**config.mk**
```make
export PLATFORM = ihp-sg13g2
export DESIGN_NAME = button_conditioner
export DESIGN_NICKNAME = d
export VERILOG_FILES = /design/src/rtl/button_conditioner_pkg.sv /design/src/rtl/debounce_channel.sv /design/src/rtl/button_conditioner.sv
export SDC_FILE = /design/constraint.sdc
export NUM_CORES = 1
export LEC_CHECK = 0
export BUFFER_PORTS_ARGS = -buffer_cell sg13g2_buf_4
export CAP_MARGIN = 5
export CORE_MARGIN = 20
export CORE_UTILIZATION = 60
export CTS_CLUSTER_DIAMETER = 40
export CTS_CLUSTER_SIZE = 7
export DETAILED_ROUTE_END_ITERATION = 8
export PLACE_DENSITY = 0.88
export SYNTH_ARGS = -nofsm -noshare
export SYNTH_HDL_FRONTEND = slang
export SYNTH_HIERARCHICAL = 1
export SYNTH_SLANG_ARGS = --single-unit
export TNS_END_PERCENT = 10
```
**constraint.sdc**
```tcl
create_clock -name CLK -period 2.4 [get_ports CLK]
set_input_delay 0.24 -clock CLK [delete_from_list [all_inputs] [get_ports CLK]]
set_output_delay 0.24 -clock CLK [all_outputs]
set_load 0.02 [all_outputs]
```
**src/rtl/button_conditioner_pkg.sv**
```systemverilog
// Shared definitions for the button front end: debounce FSM encoding,
// a constant-width helper and the default 10 ms debounce length at 12 MHz.
package button_conditioner_pkg;

  typedef enum logic [1:0] {
    ST_RELEASED     = 2'd0,
    ST_PRESS_WAIT   = 2'd1,
    ST_PRESSED      = 2'd2,
    ST_RELEASE_WAIT = 2'd3
  } btn_state_e;

  localparam int DEBOUNCE_12MHZ = 120000;

  function automatic int clog2(input int value);
    int result;
    int v;
    result = 0;
    v = value - 1;
    while (v > 0) begin
      result = result + 1;
      v = v >> 1;
    end
    return result;
  endfunction

endpackage

```
**src/rtl/debounce_channel.sv**
```systemverilog
// One button channel: two-flop synchroniser into clk, then a debounce FSM
// that accepts a new level only after DEBOUNCE_CYCLES stable cycles.
module debounce_channel
  import button_conditioner_pkg::*;
#(
  parameter int DEBOUNCE_CYCLES = DEBOUNCE_12MHZ,
  parameter bit ACTIVE_LOW      = 1'b1
) (
  input  logic       clk,
  input  logic       rst,
  input  logic       raw,
  output btn_state_e state,
  output logic       press_strobe,
  output logic       release_strobe
);

  localparam int                CNT_W     = clog2(DEBOUNCE_CYCLES);
  localparam logic [CNT_W-1:0]  CNT_LAST  = CNT_W'(DEBOUNCE_CYCLES - 1);
  localparam logic              IDLE_LVL  = ACTIVE_LOW;

  logic             s1;
  logic             s2;
  logic             p;
  logic [CNT_W-1:0] cnt;
  logic [CNT_W-1:0] cnt_nxt;
  btn_state_e       state_nxt;
  logic             press_nxt;
  logic             release_nxt;

  assign p = (s2 != IDLE_LVL);

  always_ff @(posedge clk) begin
    if (rst) begin
      s1             <= IDLE_LVL;
      s2             <= IDLE_LVL;
      state          <= ST_RELEASED;
      cnt            <= '0;
      press_strobe   <= 1'b0;
      release_strobe <= 1'b0;
    end else begin
      s1             <= raw;
      s2             <= s1;
      state          <= state_nxt;
      cnt            <= cnt_nxt;
      press_strobe   <= press_nxt;
      release_strobe <= release_nxt;
    end
  end

  // Counter is cleared on every state change, so it never needs to wrap.
  always_comb begin
    state_nxt   = state;
    cnt_nxt     = cnt;
    press_nxt   = 1'b0;
    release_nxt = 1'b0;
    case (state)
      ST_RELEASED: begin
        if (p) begin
          state_nxt = ST_PRESS_WAIT;
          cnt_nxt   = '0;
        end
      end
      ST_PRESS_WAIT: begin
        if (!p) begin
          state_nxt = ST_RELEASED;
          cnt_nxt   = '0;
        end else if (cnt == CNT_LAST) begin
          state_nxt = ST_PRESSED;
          cnt_nxt   = '0;
          press_nxt = 1'b1;
        end else begin
          cnt_nxt = cnt + 1'b1;
        end
      end
      ST_PRESSED: begin
        if (!p) begin
          state_nxt = ST_RELEASE_WAIT;
          cnt_nxt   = '0;
        end
      end
      ST_RELEASE_WAIT: begin
        if (p) begin
          state_nxt = ST_PRESSED;
          cnt_nxt   = '0;
        end else if (cnt == CNT_LAST) begin
          state_nxt   = ST_RELEASED;
          cnt_nxt     = '0;
          release_nxt = 1'b1;
        end else begin
          cnt_nxt = cnt + 1'b1;
        end
      end
      default: begin
        state_nxt = ST_RELEASED;
        cnt_nxt   = '0;
      end
    endcase
  end

endmodule

```
**src/rtl/button_conditioner.sv**
```systemverilog
// Multi-channel button front end: independent debounced level plus
// single-cycle press/release strobes for each raw keypad line.
module button_conditioner
  import button_conditioner_pkg::*;
#(
  parameter int NUM_BTN         = 2,
  parameter int DEBOUNCE_CYCLES = DEBOUNCE_12MHZ,
  parameter bit ACTIVE_LOW      = 1'b1
) (
  input  logic               CLK,
  input  logic               RST,
  input  logic [NUM_BTN-1:0] btn_raw,
  output logic [NUM_BTN-1:0] btn_level,
  output logic [NUM_BTN-1:0] btn_press,
  output logic [NUM_BTN-1:0] btn_release
);

  btn_state_e chan_state [NUM_BTN];

  for (genvar i = 0; i < NUM_BTN; i++) begin : g_chan
    debounce_channel #(
      .DEBOUNCE_CYCLES(DEBOUNCE_CYCLES),
      .ACTIVE_LOW     (ACTIVE_LOW)
    ) u_chan (
      .clk           (CLK),
      .rst           (RST),
      .raw           (btn_raw[i]),
      .state         (chan_state[i]),
      .press_strobe  (btn_press[i]),
      .release_strobe(btn_release[i])
    );

    // Level is a pure decode of the state register, so it flips on the
    // same edge that launches the matching strobe.
    assign btn_level[i] = (chan_state[i] == ST_PRESSED) ||
                          (chan_state[i] == ST_RELEASE_WAIT);
  end

endmodule
```
# --- Yosys cells after proc, flatten, opt, wreduce, memory -nomap -nowiden ---
# Index checks and enable logic that the tools add are counted.
op_classes:
  magnitude_cmp: 0
  div: 0
  n_shift: 0
  add_sub_neg: 2
  muxes: 28
  reduce_logical: 12
  bitwise_logic: 6
  eq_ne: 16
  multipliers: 0
ops:
  columns: ["operator", "n"]
  rows:
  - ["$mux W17", 10]
  - ["$pmux W17 S4", 2]
  - ["$add A17 B1 Y17 const B", 2]
  - ["$eq A17 B17 Y1 const B", 2]
  - ["$mux W2", 12]
  - ["$pmux W2 S4", 2]
  - ["$reduce_or A3 Y1", 4]
  - ["$eq A2 B2 Y1 const B", 4]
  - ["$reduce_and A4 Y1", 2]
  - ["$ne A3 B1 Y1 const B", 2]
  - ["$ne A3 B3 Y1 const B", 2]
  - ["$not A1 Y1", 6]
  - ["$eq A2 B1 Y1 const B", 2]
  - ["$logic_not A2 Y1", 2]
  - ["$ne A2 B1 Y1 const B", 2]
  - ["$ne A2 B2 Y1 const B", 2]
  - ["$reduce_and A2 Y1", 2]
  - ["$logic_or A1 B1 Y1", 2]
  - ["$mux W1", 2]
totals:
  rom_bits: 0
  latchBits: 0
  ramBits: 0
  register_bits: 46
  out_inout_bits: 6
  wordCells: 76
  memories: 0
  input_bits: 4

# --- Logic depth before layout (Yosys ltp) ---
# Gate-level depths: netlist of run 1.
logic_depth:
  depth_word: 4
  depth_mapped: 7
  ltp_nobuf: 5

# --- Modules after synthesis ---
# Netlist of run 1, hierarchy kept.
by_module_without_submodules:
  columns: ["module", "area_each_um2", "cells_per_inst", "instances", "seq_area_each_um2"]
  rows:
  - ["debounce_channel", 2166.4, 124, 2, 1126.7]

# --- Least setup slack after synthesis of run 1 ---
# OpenSTA, ideal clock, no wires.
synth_timing:
  kind: "register to register"
  from: "register g_chan[0].u_chan.state[1]"
  to: "register g_chan[0].u_chan.cnt[8]"
  stages_incl_launch_ff: 8
  n_path_buf: 2
  required_ns: 2.277
  setup_ns: 0.123
  t_arrival_ns: 1.045
  period_less_slack_ns: 1.168
  setup_slack_ns: 1.232
  path_cell_list: "dfrbpq_1 > xor2_1 > and2_1 > buf_2 > buf_8 > nor4_1 > xnor2_1 > nor2_1"
synth_via:
  elab_chain_len: 3
  elab_cells_between_ends: 8
  cone_classes: "5 x eq/ne; 1 x mux; 2 x reduce/logical"
synth_lines:
  columns: ["item", "line", "text"]
  rows:
  - ["start, declared", "debounce_channel.sv:12", "output btn_state_e state,"]
  - ["start signal, assigned", "debounce_channel.sv:43", "state <= state_nxt;"]
  - ["$eq A2 B2 Y1 or $logic_not A2 Y1 (tied branches)", "debounce_channel.sv:56", "case (state)"]
  - ["$ne A2 B1 Y1 (no source line) or $ne A2 B2 Y1 (tied branches)", null, null]
  - ["$reduce_and A2 Y1 (no source line)", null, null]
  - ["end signal, assigned", "debounce_channel.sv:44", "cnt <= cnt_nxt;"]
  - ["end, declared", "debounce_channel.sv:24", "logic [CNT_W-1:0] cnt;"]
# Parallel ways exist; a longest one is shown, timed or not.
# A chain may end at the register's enable or synchronous reset.

# --- Final worst setup path of run 1 ---
layout_timing:
  from: "register g_chan[1].u_chan.cnt[2]"
  to: "register g_chan[1].u_chan.cnt[10]"
layout_via:
  elab_chain_len: 4
  elab_cells_between_ends: 6
  cone_classes: "1 x add/sub; 1 x eq/ne; 4 x mux"
layout_lines:
  columns: ["item", "line"]
  rows:
  - ["start, declared", "debounce_channel.sv:24"]
  - ["start signal, assigned", "debounce_channel.sv:44"]
  - ["$add A17 B1 Y17 or $eq A17 B17 Y1 (tied branches)", null]
  - ["$mux W17 *", "debounce_channel.sv:67, debounce_channel.sv:85"]
  - ["$mux W17 (on tied branches)", "debounce_channel.sv:82, debounce_channel.sv:64"]
  - ["$pmux W17 S4 *", "debounce_channel.sv:56"]
# Mark *: on every way between the ends. The rest lies on a longest branch, timed or not.

==> results.md, run 1 <==
* Sw frac at between 10% and 20%
* Unrepaired setup endpoints after global routing: no
* Syn avg cell area at approximately 17 µm²
* Max cap viols at 0
* Yosys reg bits at 46
* Library cells used by synthesis at 27
* Max-fanout violation count at 0
* # resized after CTS at 0
* Power share of the clock group at 21.8%
* Antenna Diode Count at 0
* Share of post-route cells with drive strength above 1 at a little under a tenth
* XOR/XNOR share of the synthesized area at a little under an eighth
* Setup crit start kind: register
* Die area at 15600 µm²
* PwrDens at between 200 and 300 nW/µm²
* Synth top cells by count: dfrbpq_1, nor2_1, xnor2_1
* Hold buffers post-CTS at 0
* Clock slew at reported path FFs at roughly 0.040 ns
* Largest family of logic cells by synthesized area: simple AND/OR/NAND/NOR gates
* CTS tree: built
* Syn. warnings at 5
* WP data required at ~2.5 ns
* Gate power share at about 2.7%
* Reg2reg setup slack at 0.83 ns
* IO Count at 10
* Util after Layout at between 70% and 80%
* Row cnt at 21
* Final Hold Vio Count at 0
* Metal2 Resource Use GR at between 10% and 20%
* Die height at between 100 and 150 µm
* Num CTS Buffers at 9
* H-tree depth reported by CTS at 3
* Relative slew slack at 79.1%
* Part of the Yosys area used for sequential elements at a little over half
* CP endpoint kind: register
* Initial detailed-routing violation count at about 110
* Number of global-route vias before repair at between 1500 and 2000
* Power Total at approximately 0.0014 W
* Placeable Area at roughly 6700 µm²
* Crit path from: g_chan[1].u_chan/cnt[2]$_SDFFE_PP0P_
* Die X-Extent at approximately 120 µm
* Final Instance Count excl. Fillers at between 300 and 400
* PortBufs at 9
* Dpl hpwl at ~4400 µm
* Final setup viols at 0
* Int Pwr at approximately 0.0012 W
* P_leak at 135 nW
* Metal4 Resource Use GR at 0%
* Post-route ant nets at 0
* CP Data Arrival Time at between 1.5 and 2 ns
* Setup_tns at 0 ns
* Wire per inst at roughly 19 µm
* Compound-Gate Fraction of Synth Area at roughly 2%
* Area Overhead vs Synth at 11.7%
* Yosys top cell area share at a little over half
* Metal3 global-route usage at just over 8%
* Total grt overflow at 0
* CP endpoint: g_chan[1].u_chan/cnt[10]$_SDFFE_PP0P_
* Clock Skew at between 0.004 and 0.005 ns
* Root buffer cell: buf_4
* Post-Synthesis Cells at roughly 250
* All-layer global routing usage at around 5.4%
* Pin count of the biggest net entering global routing at 9
* Simple-Gate Fraction of Synth Area at 29.0%
* Final nets at around 310
* Hold Crit Class: input port to register
* Mux cell area share after synthesis at 0%
* # DRC at 0
* Leading area contributor after synthesis: dfrbpq_1
* Post-CTS setup buffers at 0
* Worst-path maximum fanout at 8
* WL final at approximately 5900 µm
* P_sw at roughly 0.00019 W
* Max VDD drop at between 3 and 4 mV
* Achievable clock frequency at ~640 MHz
* Vias per Instance at roughly 5.6
* Routability congestion estimate at around 0.47
* Dominant synthesized flop cell: dfrbpq_1
* Reg2reg end: g_chan[1].u_chan/cnt[10]$_SDFFE_PP0P_
* Fin. max-slew vios at 0
* Status: finished, final reports clean
* Antenna violations before repair at 0
* Clock Sinks at 46
* First-pass GRT wire length at between 9000 and 10000 µm
* Initial Utilization at 64.6%
* DRT Pass-1 Iters at 4
* Dpl cells at around 300
* Cell Area, Synth at 4330 µm²
* Clock Tree Buf Depth at 2
* Vias at 1719
* # Taps at 0
* R2R cell count at 5
* R2r startpoint: g_chan[1].u_chan/cnt[2]$_SDFFE_PP0P_
* Kind of critical path: register to register
* Seq pwr share at between 70% and 80%
* Most common cell in the synthesized netlist: dfrbpq_1
* Layer with the highest usage: Metal2
* Slew of the pin with the lowest slew margin at about 0.52 ns
* Worst-skew pair later-pin latency at between 0.2 and 0.25 ns
* Final Critical Period at between 1.5 and 2 ns
* Top post-synthesis cells by area: dfrbpq_1, xnor2_1, nor2_1
* Crit share post-route at 65.4%
[flip-flops by register name, summed over array words and instances (netlist names)]
| name | count |
|---|---|
| g_chan.u_chan/cnt | 34 |
| g_chan.u_chan/press_strobe | 2 |
| g_chan.u_chan/release_strobe | 2 |
| g_chan.u_chan/s1 | 2 |
| g_chan.u_chan/s2 | 2 |
| g_chan.u_chan/state | 4 |
[kinds of logic after synthesis]
logic type,count (synthesis)
DFF,46
buffers and inverters,28
xor gates and xnor gates,34
AOI/OAI and AO/OA,8
other,2
and+or+nand+nor,130
[worst min-delay path by stage]
stage | start | to | depth (start not counted)
5_1_grt | btn_raw[0] | g_chan[0].u_chan/s1$_SDFF_PP1_ | 2
6_report | btn_raw[0] | g_chan[0].u_chan/s1$_SDFF_PP1_ | 2
3_3_place_gp | g_chan[1].u_chan/s1$_SDFF_PP1_ | g_chan[1].u_chan/s2$_SDFF_PP1_ | 1
4_1_cts | btn_raw[0] | g_chan[0].u_chan/s1$_SDFF_PP1_ | 2
3_5_place_dp | g_chan[1].u_chan/s1$_SDFF_PP1_ | g_chan[1].u_chan/s2$_SDFF_PP1_ | 1
2_1_floorplan | g_chan[0].u_chan/s1$_SDFF_PP1_ | g_chan[0].u_chan/s2$_SDFF_PP1_ | 1
[critical path, cell delays in order (launching register included)]
cell	delay (ns)
dfrbpq_1	0.21
and2_1	0.12
nand4_1	0.45
or4_1	0.32
a22oi_1	0.25
nor2_1	0.09
[stage by stage]
step                      hold slack [ns]  instance area (µm²)  setup WS (ns)
after CTS                           0.195                 4840          0.840
final                               0.200                 4840          0.831
after global routing                0.182                 4840          0.707
after global placement              0.271                 4700          0.929
after detailed placement            0.278                 4700          0.891
after floorplan                     0.266                 4650           1.23
[cell type report]
| cell class | count | area [µm²] |
|---|---|---|
| clock buffer | 9 | 131 |
| clock inverter | 2 | 10.9 |
| fill | 303 | 1870 |
| inverter | 16 | 87.1 |
| multi-input combinational | 172 | 1840 |
| sequential | 46 | 2250 |
| tie | 46 | 334 |
| timing repair buffer | 17 | 189 |
[layout by cell type (no fill, tap or decap), drive strengths merged]
cell / count
a21oi: 2
a221oi: 2
nand4: 10
xor2: 8
dfrbpq: 46
nor2b: 2
nand2: 14
nand2b: 8
xnor2: 26
a22oi: 2
tiehi: 46
buf: 26
inv: 18
nor3: 14
and2: 10
nor2: 40
nor4: 18
nand3: 4
or4: 4
or3: 2
or2: 4
o21ai: 2
[power by group through the flow]
stage,sequential (W),clock [W],combinational [W]
2_1_floorplan,0.00105,0,0.0000318
3_3_place_gp,0.00105,0,0.0000333
3_5_place_dp,0.00105,0,0.0000345
4_1_cts,0.00103,0.000306,0.0000348
5_1_grt,0.00103,0.000333,0.0000411
6_report,0.00103,0.000298,0.0000367
[metal layers]
| metal | share of wire (%) | routed length, µm | up-vias |
|---|---|---|---|
| Metal1 | - | - | 933 |
| Metal2 | 55 | 3260 | 757 |
| Metal3 | 43 | 2520 | 29 |
| Metal4 | 2.5 | 149 | 0 |
| Metal5 | 0 | 0 | - |
Power figures use the tool's default switching activity.
==> run 2: changes to the inputs <==
clock period = 1.6 ns   (was 2.4 ns; I/O delays follow)
==> results.md, run 2 (synthesized netlist as in run 1, its figures left out) <==
* Clock Skew at 0.00320 ns
* Max cap viols at 0
* Largest register by flop count: g_chan.u_chan/cnt
* CP endpoint kind: register
* Util after Layout at just over 70%
* Slew of the pin with the lowest slew margin at between 0.3 and 0.4 ns
* Worst-path maximum fanout at 8
* Dpl cells at 301
* Die X-Extent at roughly 120 µm
* Final Critical Period at between 1 and 1.5 ns
* Die height at around 120 µm
* First-pass GRT wire length at slightly below 10000 µm
* Sw frac at approximately 14%
* Number of global-route vias before repair at approximately 1800
* Post-route ant nets at 0
* DRT Pass-1 Iters at 4
* Reg2reg setup slack at 0.25 ns
* Unrepaired setup endpoints after global routing: no
* All-layer global routing usage at under 10%
* Dpl hpwl at ~4400 µm
* Share of post-route cells with drive strength above 1 at 9.29%
* P_leak at 137 nW
* Wire per inst at around 19 µm
* Post-DP Area at ~4700 µm²
* Fin. max-slew vios at 0
* Relative slew slack at 88.0%
* Seq pwr share at 75.5%
* Setup_tns at 0 ns
* Post-CTS setup buffers at 0
* WP data required at between 1.5 and 2 ns
* # Taps at 0
* Clock slew at reported path FFs at approximately 0.04 ns
* Crit path from: g_chan[1].u_chan/state[1]$_SDFFE_PP0P_
* Antenna Diode Count at 0
* Num CTS Buffers at 9
* Worst-skew pair later-pin latency at 0.23 ns
* Crit share post-route at between 80% and 90%
* Total grt overflow at 0
* Max VDD drop at between 3 and 4 mV
* R2R cell count at 6
* Pin count of the biggest net entering global routing at 9
* Die area at 15600 µm²
* Status: finished, final reports clean
* Final instance area at 4880 µm²
* Initial detailed-routing violation count at approximately 130
* Final Instance Count excl. Fillers at 312
* Root buffer cell: buf_4
* # DRC at 0
* Final nets at around 320
* PwrDens at between 400 and 500 nW/µm²
* Row cnt at 21
* WHS Endpoint: g_chan[1].u_chan/s1$_SDFF_PP1_
* Vias per Instance at between 5 and 6
* Most frequent cells in the layout: dfrbpq_1, tiehi, nor2_1
* Final setup viols at 0
* Routability congestion estimate at approximately 0.47
* PortBufs at 9
* Reg2reg end: g_chan[1].u_chan/cnt[11]$_SDFFE_PP0P_
* FILL cells at 291
* WL final at 5870 µm
* R2r startpoint: g_chan[1].u_chan/state[1]$_SDFFE_PP0P_
* Gate power share at roughly 2.6%
* Max reg flops at 34
* Clock Tree Buf Depth at 2
* H-tree depth reported by CTS at 3
* Power share of the clock group at 21.8%
* Final Hold Vio Count at 0
* Area Overhead vs Synth at 12.6%
* # resized after CTS at 0
* CTS tree: built
* Clock Sinks at 46
* Hold Crit Class: input port to register
* Max-fanout violation count at 0
* Min-Delay Path Depth at 2
* Hold buffers post-CTS at 0
* P_sw at 0.000283 W
* Vias at approximately 1700
* Achievable clock frequency at 739 MHz
* Placeable Area at about 6700 µm²
* Largest registers: g_chan.u_chan/cnt: 34 flops, g_chan.u_chan/state: 4 flops
* Initial Utilization at between 60% and 70%
* CP Data Arrival Time at about 1.5 ns
* Int Pwr at roughly 0.0018 W
* Antenna violations before repair at 0
* IO Count at 10
* Setup crit start kind: register
* Kind of critical path: register to register
* Hold path start: btn_raw[1]
[run 2: changes by cell type in the layout (fill, tap and decap cells not counted)]
cell,change
buf_1,+3
buf_4,+1
[run 2: how the worst max path moves through the flow]
stage	to	slack (ns)
2_1_floorplan	g_chan[0].u_chan/cnt[8]$_SDFFE_PP0P_	0.43
3_3_place_gp	g_chan[1].u_chan/cnt[6]$_SDFFE_PP0P_	0.34
3_5_place_dp	g_chan[1].u_chan/cnt[11]$_SDFFE_PP0P_	0.27
4_1_cts	g_chan[1].u_chan/cnt[11]$_SDFFE_PP0P_	0.25
5_1_grt	g_chan[0].u_chan/cnt[8]$_SDFFE_PP0P_	0.16
6_report	g_chan[1].u_chan/cnt[11]$_SDFFE_PP0P_	0.25
[run 2: power by group through the flow]
stage | Combinational, W | Sequential (W) | Clock [W]
after floorplan | 0.0000477 | 0.00157 | 0
after global placement | 0.0000502 | 0.00157 | 0
after detailed placement | 0.0000513 | 0.00157 | 0
after CTS | 0.0000514 | 0.00155 | 0.000466
after global routing | 0.0000619 | 0.00155 | 0.000498
final | 0.0000540 | 0.00155 | 0.000449
[run 2: layout make-up]
class,instances,area (µm²),share of cell area (%)
clock inverter,2,10.9,0.223
sequential,46,2250,46.2
multi-input combinational,172,1840,37.6
inverter,16,87.1,1.79
tie,46,334,6.85
timing repair buffer,21,225,4.61
clock buffer,9,131,2.68
[run 2: worst max-delay path, stage by stage, from the launching register on]
cell,delay [ns]
dfrbpq_1,0.23
xor2_1,0.19
and2_1,0.21
buf_1,0.17
nor4_1,0.24
xnor2_1,0.14
nor2_1,0.05
[run 2: per-layer routing]
metal   share of wire, %  wire length, µm  up-vias  global-route usage (%)
Metal3                44             2590       18                    8.60
Metal2                55             3240      750                    14.0
Metal5                 0                0        -                       0
Metal4              0.80               47        0                       0
Metal1                 -                -      945                       -
[run 2: through the flow]
step | power (W) | hold WS, ns | setup slack [ns]
CTS | 0.00207 | 0.108 | 0.254
global route | 0.00211 | 0.0967 | 0.159
finish | 0.00205 | 0.110 | 0.246
global placement | 0.00162 | 0.281 | 0.339
floorplan | 0.00162 | 0.265 | 0.432
detailed placement | 0.00162 | 0.271 | 0.270
==> run 3: changes to the inputs <==
clock period = 1.4 ns   (was 1.6 ns; I/O delays follow)
==> results.md, run 3 (synthesized netlist as in run 1, its figures left out) <==
* Util after Layout at between 70 and 80%
* Fin. max-slew vios at 0
* Clock Tree Buf Depth at 2
* Final nets at ~320
* Final setup margin at just over 0.08 ns
* WL final at 5690 µm
* Hold buffers post-CTS at 0
* Slew of the pin with the lowest slew margin at 0.298 ns
* # resized after CTS at 0
* Crit share post-route at a little over nine tenths
* Final instance area at 4920 µm²
* Max reg flops at 34
* Antenna Diode Count at 0
* Row cnt at 21
* Dpl hpwl at 4430 µm
* Post-DP Area at approximately 4800 µm²
* Reg2reg setup slack at just over 0.08 ns
* Kind of critical path: register to register
* # DRC at 0
* Area Overhead vs Synth at 13.6%
* PortBufs at 9
* Status: finished, final reports clean
* Setup crit start kind: register
* Max VDD drop at between 2 and 3 mV
* Largest register by flop count: g_chan.u_chan/cnt
* Pin count of the biggest net entering global routing at 9
* Number of global-route vias before repair at roughly 1700
* Initial detailed-routing violation count at 65
* Wire per inst at around 18 µm
* CP Data Arrival Time at 1.43 ns
* Routability congestion estimate at around 0.46
* Achievable clock frequency at about 760 MHz
* Final setup viols at 0
* Power share of the clock group at 21.7%
* CTS tree: built
* Int Pwr at between 0.002 and 0.0025 W
* Setup_tns at 0 ns
* All-layer global routing usage at approximately 5.3%
* Antenna violations before repair at 0
* Clock Skew at 0.00401 ns
* P_sw at approximately 0.00032 W
* Most frequent cells in the layout: dfrbpq_1, tiehi, nor2_1
* First-pass GRT wire length at ~9500 µm
* Largest registers: g_chan.u_chan/cnt: 34 flops, g_chan.u_chan/state: 4 flops
* Post-route ant nets at 0
* Vias per Instance at 5.24
* Final Critical Period at 1.32 ns
* H-tree depth reported by CTS at 3
* Die height at 125 µm
* Total grt overflow at 0
* Sw frac at between 10% and 20%
* Num CTS Buffers at 9
* Initial Utilization at 64.6%
* Placeable Area at roughly 6700 µm²
* Die X-Extent at about 120 µm
* DRT Pass-1 Iters at 6
* Gate power share at under 10%
* Power Total at 0.00235 W
* P_leak at ~130 nW
* IO Count at 10
* Vias at 1670
* Relative slew slack at between 80 and 90%
* Post-CTS setup buffers at 0
* Clock Sinks at 46
* # Taps at 0
* Worst-path maximum fanout at 8
* Unrepaired setup endpoints after global routing: no
* Final Hold Vio Count at 0
* Worst-skew pair later-pin latency at 0.22 ns
* Max cap viols at 0
* PwrDens at 477 nW/µm²
* Share of post-route cells with drive strength above 1 at about 9.1%
* Seq pwr share at around three quarters
* WP data required at 1.51 ns
* Max-fanout violation count at 0
* Hold Crit Class: input port to register
* Clock slew at reported path FFs at 0.04 ns
* Die area at ~16000 µm²
* CP endpoint kind: register
* Placement Setup Slack at ~0.096 ns
* Root buffer cell: buf_4
[run 3: changes by cell type in the layout (fill, tap and decap cells not counted), sizes merged]
cell,change
buf,+7
[run 3: cell type report]
type | count | area, µm²
clock inverters | 2 | 10.9
flip-flops and latches | 46 | 2250
multi-input cells | 172 | 1840
tie cells | 46 | 334
fillers | 277 | 1780
inverters | 16 | 87.1
clock buffers | 9 | 131
repair buffers | 28 | 270
[run 3: final timing paths]
path / endpoint / depth (start not counted) / start
worst min-delay path: g_chan[1].u_chan/s1$_SDFF_PP1_ / 2 / btn_raw[1]
worst min register to register: g_chan[1].u_chan/s2$_SDFF_PP1_ / 1 / g_chan[1].u_chan/s1$_SDFF_PP1_
worst max register to register: g_chan[0].u_chan/cnt[8]$_SDFFE_PP0P_ / 7 / g_chan[0].u_chan/cnt[2]$_SDFFE_PP0P_
worst max-delay path: g_chan[0].u_chan/cnt[8]$_SDFFE_PP0P_ / 7 / g_chan[0].u_chan/cnt[2]$_SDFFE_PP0P_
[run 3: power groups by stage]
stage	clock network (W)	logic (W)	registers (W)
CTS	0.000525	0.0000615	0.00177
global route	0.000568	0.0000734	0.00177
floorplan	0	0.0000545	0.00179
finish	0.000508	0.0000646	0.00177
global placement	0	0.0000604	0.00180
detailed placement	0	0.0000613	0.00180
[run 3: worst max-delay path: stages, from the launching register on]
cell      delay, ns
dfrbpq_1       0.20
and2_1         0.11
nand4_1        0.15
buf_1          0.19
buf_1          0.16
nor4_1         0.21
xnor2_1        0.13
nor2_1         0.05
[run 3: per-stage QoR]
step | cells | hold WS [ns]
2_1_floorplan | 292 | 0.245
3_3_place_gp | 308 | 0.279
3_5_place_dp | 308 | 0.285
4_1_cts | 319 | 0.0883
5_1_grt | 319 | 0.0737
6_report | 319 | 0.0942
[run 3: layer usage]
layer   track usage, %  routed length, µm  share of wire (%)  up-vias
Metal5               0                  0                  0        -
Metal4               0                 98                1.7        2
Metal3            8.17               2470                 43       13
Metal2            13.7               3120                 55      694
Metal1               -                  -                  -      961
